$ cat src/rtl/seg7_pkg.sv
// Shared definitions for the seven-segment receive path: segment codes
// in {a,b,c,d,e,f,g} order (a = bit 6) and the acceptance FSM states.
package seg7_pkg;

  localparam logic [6:0] SEG_BLANK  = 7'b0000000;

  localparam logic [6:0] SEGCODE_0  = 7'b1111110;
  localparam logic [6:0] SEGCODE_1  = 7'b0110000;
  localparam logic [6:0] SEGCODE_2  = 7'b1101101;
  localparam logic [6:0] SEGCODE_3  = 7'b1111001;
  localparam logic [6:0] SEGCODE_4  = 7'b0110011;
  localparam logic [6:0] SEGCODE_5  = 7'b1011011;
  localparam logic [6:0] SEGCODE_6  = 7'b1011111;
  localparam logic [6:0] SEGCODE_7  = 7'b1110000;
  localparam logic [6:0] SEGCODE_8  = 7'b1111111;
  localparam logic [6:0] SEGCODE_9  = 7'b1111011;
  localparam logic [6:0] SEGCODE_A  = 7'b1110111;
  localparam logic [6:0] SEGCODE_B  = 7'b0011111;
  localparam logic [6:0] SEGCODE_C  = 7'b1001110;
  localparam logic [6:0] SEGCODE_D  = 7'b0111101;
  localparam logic [6:0] SEGCODE_E  = 7'b1001111;
  localparam logic [6:0] SEGCODE_F  = 7'b1000111;

  // S_TRACK: pattern still settling; S_LOCKED: pattern accepted and held.
  typedef enum logic {
    S_TRACK  = 1'b0,
    S_LOCKED = 1'b1
  } state_t;

endpackage

$ cat src/rtl/seg7_lut.sv
// Combinational segment-pattern to hex lookup. hit=0 for blank and for
// any pattern outside the 16-entry table; nibble is 0 whenever hit=0.
module seg7_lut
  import seg7_pkg::*;
(
  input  logic [6:0] seg,
  output logic       hit,
  output logic [3:0] nibble
);

  // Table match; anything unlisted falls through to a miss.
  always_comb begin
    hit    = 1'b1;
    nibble = 4'h0;
    case (seg)
      SEGCODE_0: nibble = 4'h0;
      SEGCODE_1: nibble = 4'h1;
      SEGCODE_2: nibble = 4'h2;
      SEGCODE_3: nibble = 4'h3;
      SEGCODE_4: nibble = 4'h4;
      SEGCODE_5: nibble = 4'h5;
      SEGCODE_6: nibble = 4'h6;
      SEGCODE_7: nibble = 4'h7;
      SEGCODE_8: nibble = 4'h8;
      SEGCODE_9: nibble = 4'h9;
      SEGCODE_A: nibble = 4'hA;
      SEGCODE_B: nibble = 4'hB;
      SEGCODE_C: nibble = 4'hC;
      SEGCODE_D: nibble = 4'hD;
      SEGCODE_E: nibble = 4'hE;
      SEGCODE_F: nibble = 4'hF;
      default: begin
        hit    = 1'b0;
        nibble = 4'h0;
      end
    endcase
  end

endmodule

$ cat src/rtl/seg7_to_hex_rx.sv
// Seven-segment receiver: registers the raw segment bus, requires a pattern
// to be stable for STABLE_CYCLES samples, decodes it and presents the digit
// on a valid/ready output with a sticky overrun flag.
module seg7_to_hex_rx
  import seg7_pkg::*;
#(
  parameter int STABLE_CYCLES = 4,
  parameter int CNT_W         = $clog2(STABLE_CYCLES + 1)
) (
  input  logic       clk,
  input  logic       rst,
  input  logic [6:0] seg_in,
  input  logic       out_ready,
  output logic       out_valid,
  output logic [3:0] out_nibble,
  output logic       out_err,
  output logic       overrun
);

  localparam logic [CNT_W-1:0] CNT_MAX = CNT_W'(STABLE_CYCLES - 1);

  // Stability counter step, holding at CNT_MAX once reached.
  function automatic logic [CNT_W-1:0] sat_inc(input logic [CNT_W-1:0] c);
    if (c >= CNT_MAX) return c;
    return c + CNT_W'(1);
  endfunction

  logic [6:0]       seg_q;
  logic [CNT_W-1:0] cnt;
  state_t           state;
  // Last pattern accepted (blank included); a re-acceptance of the same
  // pattern after a short glitch must not emit a second digit.
  logic [6:0]       last_q;

  logic             chg;
  logic             accept;
  logic             emit;
  logic             slot_free;
  logic             lut_hit;
  logic [3:0]       lut_nibble;

  // ---- stage 0: input sample and stability tracking ----

  // seg_in is compared with the value already in seg_q, so "chg" means
  // the sample landing on this edge differs from the previous one.
  assign chg = (seg_in != seg_q);

  // Sample the bus every cycle and count how long it has been unchanged.
  always_ff @(posedge clk) begin
    if (rst) begin
      seg_q <= SEG_BLANK;
      cnt   <= '0;
    end else begin
      seg_q <= seg_in;
      if (chg) cnt <= '0;
      else     cnt <= sat_inc(cnt);
    end
  end

  // ---- stage 1: acceptance, decode and output register ----

  seg7_lut u_lut (
    .seg    (seg_q),
    .hit    (lut_hit),
    .nibble (lut_nibble)
  );

  assign accept    = (state == S_TRACK) && !chg && (cnt == CNT_MAX);
  assign emit      = accept && (seg_q != SEG_BLANK) && (seg_q != last_q);
  assign slot_free = !out_valid || out_ready;

  // Acceptance FSM with registered digit output and overrun flag.
  always_ff @(posedge clk) begin
    if (rst) begin
      state      <= S_TRACK;
      last_q     <= SEG_BLANK;
      out_valid  <= 1'b0;
      out_nibble <= 4'h0;
      out_err    <= 1'b0;
      overrun    <= 1'b0;
    end else begin
      case (state)
        S_TRACK:  if (accept) state <= S_LOCKED;
        S_LOCKED: if (chg)    state <= S_TRACK;
        default:  state <= S_TRACK;
      endcase

      if (accept) last_q <= seg_q;

      // Drain first; a same-edge emission below overrides the clear.
      if (out_valid && out_ready) out_valid <= 1'b0;

      if (emit) begin
        if (slot_free) begin
          out_valid  <= 1'b1;
          out_nibble <= lut_hit ? lut_nibble : 4'h0;
          out_err    <= !lut_hit;
        end else begin
          overrun    <= 1'b1;
        end
      end
    end
  end

endmodule

$ cat config.mk
export PLATFORM = asap7
export DESIGN_NAME = seg7_to_hex_rx
export DESIGN_NICKNAME = d
export VERILOG_FILES = /design/src/rtl/seg7_pkg.sv /design/src/rtl/seg7_lut.sv /design/src/rtl/seg7_to_hex_rx.sv
export SDC_FILE = /design/constraint.sdc
export NUM_CORES = 1
export LEC_CHECK = 0
export BUFFER_PORTS_ARGS = -buffer_cell BUFx4_ASAP7_75t_R
export CAP_MARGIN = 20
export CORE_MARGIN = 1
export CORE_UTILIZATION = 61
export CORNER = WC
export CTS_BUF_LIST = BUFx2_ASAP7_75t_R
export CTS_CLUSTER_SIZE = 30
export DETAILED_ROUTE_END_ITERATION = 10
export PLACE_DENSITY = 0.87
export RECOVER_POWER = 50
export SLEW_MARGIN = 40
export SYNTH_ARGS = -nofsm -noshare
export SYNTH_HDL_FRONTEND = slang
export SYNTH_HIERARCHICAL = 1
export SYNTH_MINIMUM_KEEP_SIZE = 0
export SYNTH_SLANG_ARGS = --single-unit
$ cat constraint.sdc
# times in ps, capacitances in fF
create_clock -name clk -period 610 [get_ports clk]
set_input_delay 0 -clock clk [delete_from_list [all_inputs] [get_ports clk]]
set_output_delay 0 -clock clk [all_outputs]
set_load 0.5 [all_outputs]
==> impl_results.md, run 1 <==
- Status: complete, no violations
- Critical path peak fanout: 7
- Tcrit/Tclk final: 0.880
- Skew-Pair Late Insertion Delay: 77 ps
- Post-Route Setup TNS: 0 ps
- Placeable Area: 35.6 sq um
- Critical path endpoint category: flop
- Fill cells: 165
- Min-Delay Path Class: input pin to flop
- Number of global-route vias before repair: 1540
- Slowest-stage cell, CP: DFFHQNx1
- Final GP Congestion: 0.562
- Total GRT Usage: 0.0772
- Multi-input combinational cell area: 12.3 sq um
- CTS sink cnt: 25
- Peak VDD IR: 1.02 mV
- Setup Viol. Count Final: 0
- Most common cell after layout, fill and taps aside: INVx1
- Unrepaired setup endpoints after global routing: false
- Clock skew: 9.25 ps
- Setup Buffers After CTS: 0
- Critical Path RT: 667 ps
- HPWL after detailed placement: 284 um
- MaxCap Viol Count: 0
- Die X: 8.04 um
- M4 WL: 33 um
- CP startpoint: seg_q[0]$_SDFF_PP0_
- Wire length on M2: 139 um
- GRT overflow: 0
- Syn nets: 191
- Cts repair resizes: 0
- Crit-path cells: INVx1, AND2x2, AND4x1, AO21x1, AO21x1, OR5x2, INVx1, OR4x1, OA211x2
- Num CTS Buffers: 3
- Pwr/cell area: 2610 nW/um^2
- Clock Tree Buf Depth: 2
- DIE AREA: 64.7 sq um
- Total area of sequential cells: 7.29 sq um
- Synth cell types: 25
- IO Pins: 17
- Overall via count from detail_route: 1630
- Clk root buf: BUFx2
- Initial Util: 0.626
- Buf+Inv Stages, Crit Path: 2
- Layout area overhead: 15.3%
- Clk slew on worst S/H paths: 69 ps
- Wire length on M3: 211 um
- Hold Crit Start: rst
- Post-route antenna net violation count: 0
- FF-to-FF Start: seg_q[0]$_SDFF_PP0_
- H-tree depth: 1
- First-pass GRT wire length: 658 um
- Share of layout cells above drive strength 1: 0.418
- Seq cells post-synth: 25
- Most frequent cells in the layout: INVx1 (28), DFFHQNx1 (25), BUFx2 (22)
- CTS tree: built
- Top delay family on crit path: simple AND/OR/NAND/NOR gates
- Number of synthesis warnings: 33
- Starting DRT DRC Count: 37
- Slew Limit Fails: 0
- Fmax: 1860 MHz
- CP max stage delay: 116 ps
- Synth Instances: 181
- Max_slew headroom: 0.364
- Avg Inst Size Synth: 0.123 sq um
- Rows: 22
- Sequential area share after synthesis: 0.327
- Tmin final: 537 ps
- Final Hold Fails: 0
- Average wire per standard cell: 1.55 um
- Critical path arrival: 594 ps
- DRT Pass-1 Iters: 2
- CP Launch Type: flop
- Worst slew pin tran: 203 ps
- Chip height: 8.04 um
- Pin count of the biggest net entering global routing: 25
- Synthesized area: 22.3 sq um
- Leakage power: 338 nW
- N_diodes: 0
- Post-Route Utilization: 0.722
- Vias per cell: 6.47
- Final WL: 391 um
- Fin nets: 219
- DRC viols: 0
- Port Buffers: 16
- Worst setup path category: flop to flop
- Post-CTS Hold Fix Bufs: 18
==> power by group <==
group / internal (mW) / total (mW) / switching [mW]
Combinational: 0.00586 / 0.0115 / 0.00535
Clock: 0.00472 / 0.0165 / 0.0117
Sequential: 0.0383 / 0.0392 / 0.000879
Total: 0.0489 / 0.0672 / 0.0180
==> worst reg2reg max path, delay by kind of cell (launching register included) <==
| family | cells | stage delay (ps) |
|---|---|---|
| AO/OA/AOI/OAI | 3 | 112 |
| buffers and inverters | 2 | 77 |
| flip-flops | 1 | 116 |
| AND/OR/NAND/NOR | 4 | 213 |
==> cells by family after synthesis <==
family                 synth area share
AO/OA/AOI/OAI                     0.149
XOR/XNOR                          0.103
buffers and inverters             0.120
flip-flops                        0.327
AND/OR/NAND/NOR                   0.300
==> per-layer routing <==
metal	track usage	part of all wire	vias to the layer above
M7	0	0	-
M6	0	0	0
M5	0.0119	0.013	0
M4	0.0239	0.084	12
M3	0.176	0.54	90
M2	0.159	0.36	868
M1	-	-	660
==> metrics by stage <==
step                hold slack (ps)  cells  setup WS, ps  total power [mW]  cell area [sq um]
CTS                            2.39    251          76.7            0.0669               25.6
global placement               27.1    226          91.0            0.0503               23.7
floorplan                     -8.68    181          94.0            0.0487               22.3
detailed placement             30.7    229          87.9            0.0505               24.0
global route                   2.92    252          59.7            0.0692               25.7
finish                         7.54    252          73.2            0.0672               25.7
==> final timing paths <==
kind | cells past startpoint | end | slack, ps
setup / recovery | 9 | out_err$_SDFFE_PP0P_ | 73
hold / removal | 5 | overrun$_SDFFE_PP0P_ | 8
setup reg to reg | 9 | out_err$_SDFFE_PP0P_ | 73
hold reg to reg | 1 | state$_SDFF_PP0_ | 76
==> state kept, by name, indices dropped and copies added (netlist names) <==
| register | count |
|---|---|
| out_err | 1 |
| last_q | 7 |
| out_valid | 1 |
| cnt | 3 |
| overrun | 1 |
| out_nibble | 4 |
| seg_q | 7 |
| state | 1 |
==> cells in the mapped netlist <==
cell / instances / share of area
AOI21x1: 2 / 0.010
OR4x1: 6 / 0.027
OR5x2: 3 / 0.018
NOR3x1: 1 / 0.0072
NAND3x1: 1 / 0.0072
BUFx6f: 5 / 0.033
BUFx2: 10 / 0.033
XOR2x2: 2 / 0.014
OA211x2: 12 / 0.063
DFFHQNx1: 25 / 0.33
NOR2x1: 6 / 0.024
NAND2x1: 11 / 0.043
AND4x1: 6 / 0.027
OA21x2: 3 / 0.014
AOI211x1: 2 / 0.016
AO32x1: 2 / 0.010
XNOR2x2: 8 / 0.058
INVx1: 28 / 0.055
XNOR2x1: 4 / 0.031
OR3x1: 5 / 0.020
AND3x1: 13 / 0.051
AND4x2: 5 / 0.026
AND2x2: 10 / 0.039
OR4x2: 2 / 0.010
AO21x1: 9 / 0.035
==> cell type report <==
cell class | instances | share of cell area
tap | 44 | 0.0499
clock buffer | 3 | 0.00851
timing repair buffer | 38 | 0.128
sequential | 25 | 0.284
inverter | 28 | 0.0477
multi-input combinational | 113 | 0.479
clock inverter | 1 | 0.00341
No activity file was read; power rests on OpenSTA's default activity.
==> run 2: changes to the inputs <==
Settings changed: RECOVER_POWER 50 to 100.
==> run 2 against run 1 <==
  * First-iteration DRC count is 5.4% lower
  * Clock power hardly changed
  * Critical path depth stayed put
  * Combinational power hardly changed
  * Sequential power hardly changed
  * Clock skew hardly changed
  * Worst setup slack worse by 7.3 ps
  * Cell count stayed put
  * Register-to-register slack worse by 7 ps
  * Sequential share of layout area is 0.065 points higher
  * Utilization is 0.16 points lower
  * Flip-flop and latch count stayed put
  * Largest cell class unchanged
==> impl_results.md, run 2 (synthesis results as in run 1) <==
- Critical Path RT: 667 ps
- First-pass GRT wire length: 658 um
- Placeable Area: 35.6 sq um
- CTS tree: built
- Fin nets: 219
- Multi-input combinational cell area: 12.3 sq um
- Pin count of the biggest net entering global routing: 25
- Status: complete, no violations
- M4 WL: 29 um
- Crit path to: out_err$_SDFFE_PP0P_
- HPWL after detailed placement: 284 um
- Design Area, Final: 25.6 sq um
- Vias per cell: 6.42
- Most common cell after layout, fill and taps aside: INVx1
- Critical path peak fanout: 6
- Post-CTS Hold Fix Bufs: 18
- Unrepaired setup endpoints after global routing: false
- Skew-Pair Late Insertion Delay: 77 ps
- CTS sink cnt: 25
- Top flop regs: last_q: 7 flops, seg_q: 7 flops, out_nibble: 4 flops
- Seq pwr share: 0.584
- Chip height: 8.04 um
- Clock power frac: 0.245
- Final GP Congestion: 0.562
- Switching part of the total: 0.268
- Slowest-stage cell, CP: DFFHQNx1
- Wire length on M2: 144 um
- Leakage power: 334 nW
- Starting DRT DRC Count: 35
- Min-Delay Path Class: input pin to flop
- Share of layout cells above drive strength 1: 0.413
- Dpl cell area: 24.0 sq um
- Setup Viol. Count Final: 0
- Most frequent cells in the layout: INVx1 (28), BUFx2 (25), DFFHQNx1 (25)
- DIE AREA: 64.7 sq um
- Tcrit/Tclk final: 0.892
- Num CTS Buffers: 3
- CP max stage delay: 115 ps
- IO Pins: 17
- H-tree depth: 1
- Critical path's most frequent cell: INVx1
- MaxCap Viol Count: 0
- N_diodes: 0
- Pwr/cell area: 2620 nW/um^2
- Clk slew on worst S/H paths: 69 ps
- Crit-path cells: INVx1, INVx1, AND4x1, AO32x1, OR3x1, OR5x2, INVx1, OR4x1, OA211x2
- Critical path endpoint category: flop
- Initial Util: 0.626
- DRT Pass-1 Iters: 3
- Cts repair resizes: 0
- Total area of sequential cells: 7.29 sq um
- Post-route antenna net violation count: 0
- FF-to-FF Start: seg_q[1]$_SDFF_PP0_
- Layout area overhead: 15.1%
- NetSw: 0.0180 mW
- Final Hold Fails: 0
- Wire length on M3: 213 um
- Slew Limit Fails: 0
- Tmin final: 544 ps
- CP Launch Type: flop
- Clock Tree Buf Depth: 2
- Comb pwr share: 0.171
- DRC viols: 0
- Fill cells: 164
- Die X: 8.04 um
- Placed Cells incl. Taps: 229
- Port Buffers: 16
- GRT overflow: 0
- Post-Route Setup TNS: 0 ps
- Total GRT Usage: 0.0772
- Number of global-route vias before repair: 1540
- Overall via count from detail_route: 1617
- Setup Buffers After CTS: 0
- Average wire per standard cell: 1.56 um
- CP startpoint: seg_q[1]$_SDFF_PP0_
- Max_slew headroom: 0.351
- Worst setup path category: flop to flop
- Cell Count, Final, Fillers Out: 252
- Internal Power: 0.0489 mW
- Critical path arrival: 601 ps
- Rows: 22
- Hold Slack: 7.81 ps
- Clock skew: 9.27 ps
- RR Endpoint: out_err$_SDFFE_PP0P_
- Final WL: 393 um
- Worst slew pin tran: 208 ps
- Clk root buf: BUFx2
- Worst Reg-to-Reg Cells: 9
- Peak VDD IR: 1.02 mV
- Fmax: 1840 MHz
- Flop-to-flop setup slack: 66 ps
-- run 2: cell types whose count changed in the layout (fill, tap and decap cells not counted) --
cell	change
BUFx3	-3
AND4x2	-1
BUFx2	+3
AND4x1	+1
-- run 2: worst min-delay path by stage --
stage | start | endpoint | depth (start not counted)
2_1_floorplan | rst | overrun$_SDFFE_PP0P_ | 1
5_1_grt | seg_in[6] | seg_q[6]$_SDFF_PP0_ | 4
4_1_cts | out_ready | out_valid$_SDFF_PP0_ | 4
3_5_place_dp | rst | overrun$_SDFFE_PP0P_ | 2
3_3_place_gp | rst | overrun$_SDFFE_PP0P_ | 2
6_report | rst | overrun$_SDFFE_PP0P_ | 5
-- run 2: cell type report --
type	instances	share of cell area
multi-input combinational	113	0.480
sequential	25	0.284
timing repair buffer	38	0.126
tap	44	0.0501
inverter	28	0.0478
clock buffer	3	0.00853
clock inverter	1	0.00341
-- run 2: routing by layer --
metal | up-vias | global-route usage | share of wire
M4 | 10 | 0.0239 | 0.074
M3 | 81 | 0.176 | 0.54
M1 | 660 | - | -
M5 | 0 | 0.0119 | 0.013
M7 | - | 0 | 0
M6 | 0 | 0 | 0
M2 | 866 | 0.159 | 0.37
-- run 2: critical path, delay by kind of cell, from the launching register on --
| family | cells | cell delay (ps) |
|---|---|---|
| buffers and inverters | 3 | 109 |
| AOI/OAI and AO/OA | 2 | 98 |
| and+or+nand+nor | 4 | 202 |
| DFF | 1 | 115 |
-- run 2: power groups by stage --
stage          clock network, mW  logic [mW]  registers [mW]
2_1_floorplan                  0     0.00807          0.0407
5_1_grt                   0.0179      0.0119          0.0393
3_3_place_gp                   0     0.00953          0.0408
3_5_place_dp                   0     0.00971          0.0408
4_1_cts                   0.0164      0.0112          0.0392
6_report                  0.0164      0.0115          0.0392
-- run 2: per-stage QoR --
stage / power, mW / util / setup WS [ps]
after floorplan: 0.0487 / - / 94.0
after global placement: 0.0503 / 0.667 / 91.0
after detailed placement: 0.0505 / 0.674 / 87.9
after CTS: 0.0669 / 0.720 / 76.7
after global routing: 0.0692 / 0.720 / 53.1
final: 0.0672 / 0.720 / 65.9
==> run 3: changes to the inputs <==
Settings changed: CORE_ASPECT_RATIO set to 1.25, PLACE_DENSITY 0.87 to 0.83.
==> run 3 against run 2 <==
  * Worst setup slack improved by 13 ps
  * Hold slack got worse by 3.6 ps
  * Critical endpoint unchanged
  * Clock skew increased by 1.4 ps
  * Sequential share of layout area decreased by 0.26 points
  * Critical path type unchanged
==> impl_results.md, run 3 (synthesis results as in run 1) <==
- IO Pins: 17
- Critical path endpoint category: flop
- Crit path to: out_err$_SDFFE_PP0P_
- Vias per cell: 6.37
- Overall via count from detail_route: 1638
- Min-Delay Path Class: input pin to flop
- Fin nets: 220
- Pwr/cell area: 2660 nW/um^2
- Most frequent cells in the layout: INVx1 (28), BUFx2 (26), DFFHQNx1 (25)
- Critical Path RT: 670 ps
- Worst slew pin tran: 215 ps
- Clock power frac: 0.260
- Internal Power: 0.0495 mW
- Final Hold Fails: 0
- GRT overflow: 0
- DRC viols: 0
- Fmax: 1880 MHz
- Design Area, Final: 25.9 sq um
- Cts repair resizes: 0
- Setup Buffers After CTS: 0
- Starting DRT DRC Count: 70
- H-tree depth: 1
- Average wire per standard cell: 1.51 um
- Chip height: 8.76 um
- Skew-Pair Late Insertion Delay: 79 ps
- Port Buffers: 16
- Leakage power: 336 nW
- Total GRT Usage: 0.0779
- First-pass GRT wire length: 646 um
- Flop-to-flop setup slack: 79 ps
- Top flop regs: last_q: 7 flops, seg_q: 7 flops, out_nibble: 4 flops
- RR Endpoint: out_err$_SDFFE_PP0P_
- Post-route antenna net violation count: 0
- Post-Route Setup TNS: 0 ps
- Pin count of the biggest net entering global routing: 25
- Rows: 24
- Switching part of the total: 0.276
- Stages on the worst setup path: 9
- Final worst slack: 79.2 ps
- Post-CTS Hold Fix Bufs: 20
- CP max stage delay: 114 ps
- Top delay family on crit path: simple AND/OR/NAND/NOR gates
- Initial Util: 0.643
- CP startpoint: seg_q[0]$_SDFF_PP0_
- Dpl cell area: 23.9 sq um
- Clk root buf: BUFx2
- Final WL: 388 um
- Setup Viol. Count Final: 0
- Layout area overhead: 16.1%
- CTS tree: built
- Comb pwr share: 0.170
- Buf+Inv Stages, Crit Path: 2
- Number of global-route vias before repair: 1570
- HPWL after detailed placement: 286 um
- Unrepaired setup endpoints after global routing: false
- Slowest-stage cell, CP: DFFHQNx1
- Final GP Congestion: 0.543
- CTS sink cnt: 25
- Clock Tree Buf Depth: 2
- Tcrit/Tclk final: 0.870
- MaxCap Viol Count: 0
- Clk slew on worst S/H paths: 76 ps
- Crit-path cells: INVx1, AND2x2, AND3x1, AO21x1, AO21x1, OR5x2, INVx1, OR4x1, OA211x2
- NetSw: 0.0190 mW
- Most common cell after layout, fill and taps aside: INVx1
- Post-Route Utilization: 0.747
- Seq pwr share: 0.570
- Placeable Area: 34.6 sq um
- DIE AREA: 64.8 sq um
- Tmin final: 531 ps
- Critical path arrival: 591 ps
- N_diodes: 0
- Critical path peak fanout: 7
- Num CTS Buffers: 3
- Slew Limit Fails: 0
- DRT Pass-1 Iters: 3
- Share of layout cells above drive strength 1: 0.421
- Status: complete, no violations
- Pre-CTS WS: 90.3 ps
- Peak VDD IR: 1.29 mV
- Worst Reg-to-Reg Cells: 9
- CP Launch Type: flop
- Worst setup path category: flop to flop
- Clock skew: 10.6 ps
- FF-to-FF Start: seg_q[0]$_SDFF_PP0_
- Max_slew headroom: 0.327
- Die X: 7.41 um
-- run 3: power groups by stage --
stage,clock network [mW],logic [mW],registers (mW)
floorplan,0,0.00807,0.0407
finish,0.0179,0.0117,0.0392
CTS,0.0180,0.0113,0.0392
global route,0.0188,0.0121,0.0393
global placement,0,0.00952,0.0408
detailed placement,0,0.00975,0.0408
-- run 3: per-layer routing --
metal / vias to the layer above / track usage / routed length, um
M7: - / 0 / 0
M6: 0 / 0 / 0
M5: 0 / 0.0378 / 16
M4: 13 / 0.0176 / 23
M3: 82 / 0.167 / 220
M2: 877 / 0.152 / 128
M1: 666 / - / -
-- run 3: worst min path at each step --
stage                     from                   end  slack, ps  depth (start not counted)
final                      rst  overrun$_SDFFE_PP0P_          4                          5
after global routing       rst  overrun$_SDFFE_PP0P_        0.3                          5
after CTS                  rst  overrun$_SDFFE_PP0P_        0.6                          5
after detailed placement   rst  overrun$_SDFFE_PP0P_         30                          2
after global placement     rst  overrun$_SDFFE_PP0P_         27                          2
after floorplan            rst  overrun$_SDFFE_PP0P_         -9                          1
-- run 3: area by class of cell --
cell class | instances | area (sq um)
clock buffers | 3 | 0.219
clock inverters | 1 | 0.117
fillers | 150 | 8.78
inverters | 28 | 1.22
multi-input cells | 113 | 12.3
flip-flops and latches | 25 | 7.29
well taps | 48 | 1.40
repair buffers | 39 | 3.31
-- run 3: worst min-delay path, delay by kind of cell --
| kind | cells | cell delay (ps) |
|---|---|---|
| compound gates | 1 | 11 |
| buf+inv | 4 | 107 |
-- run 3: through the flow --
step                hold WS [ps]  std cells  total power [mW]
floorplan                  -8.68        181            0.0487
global placement            26.9        231            0.0503
detailed placement          29.9        231            0.0505
CTS                        0.644        255            0.0685
global route               0.331        257            0.0703
finish                      4.25        257            0.0688
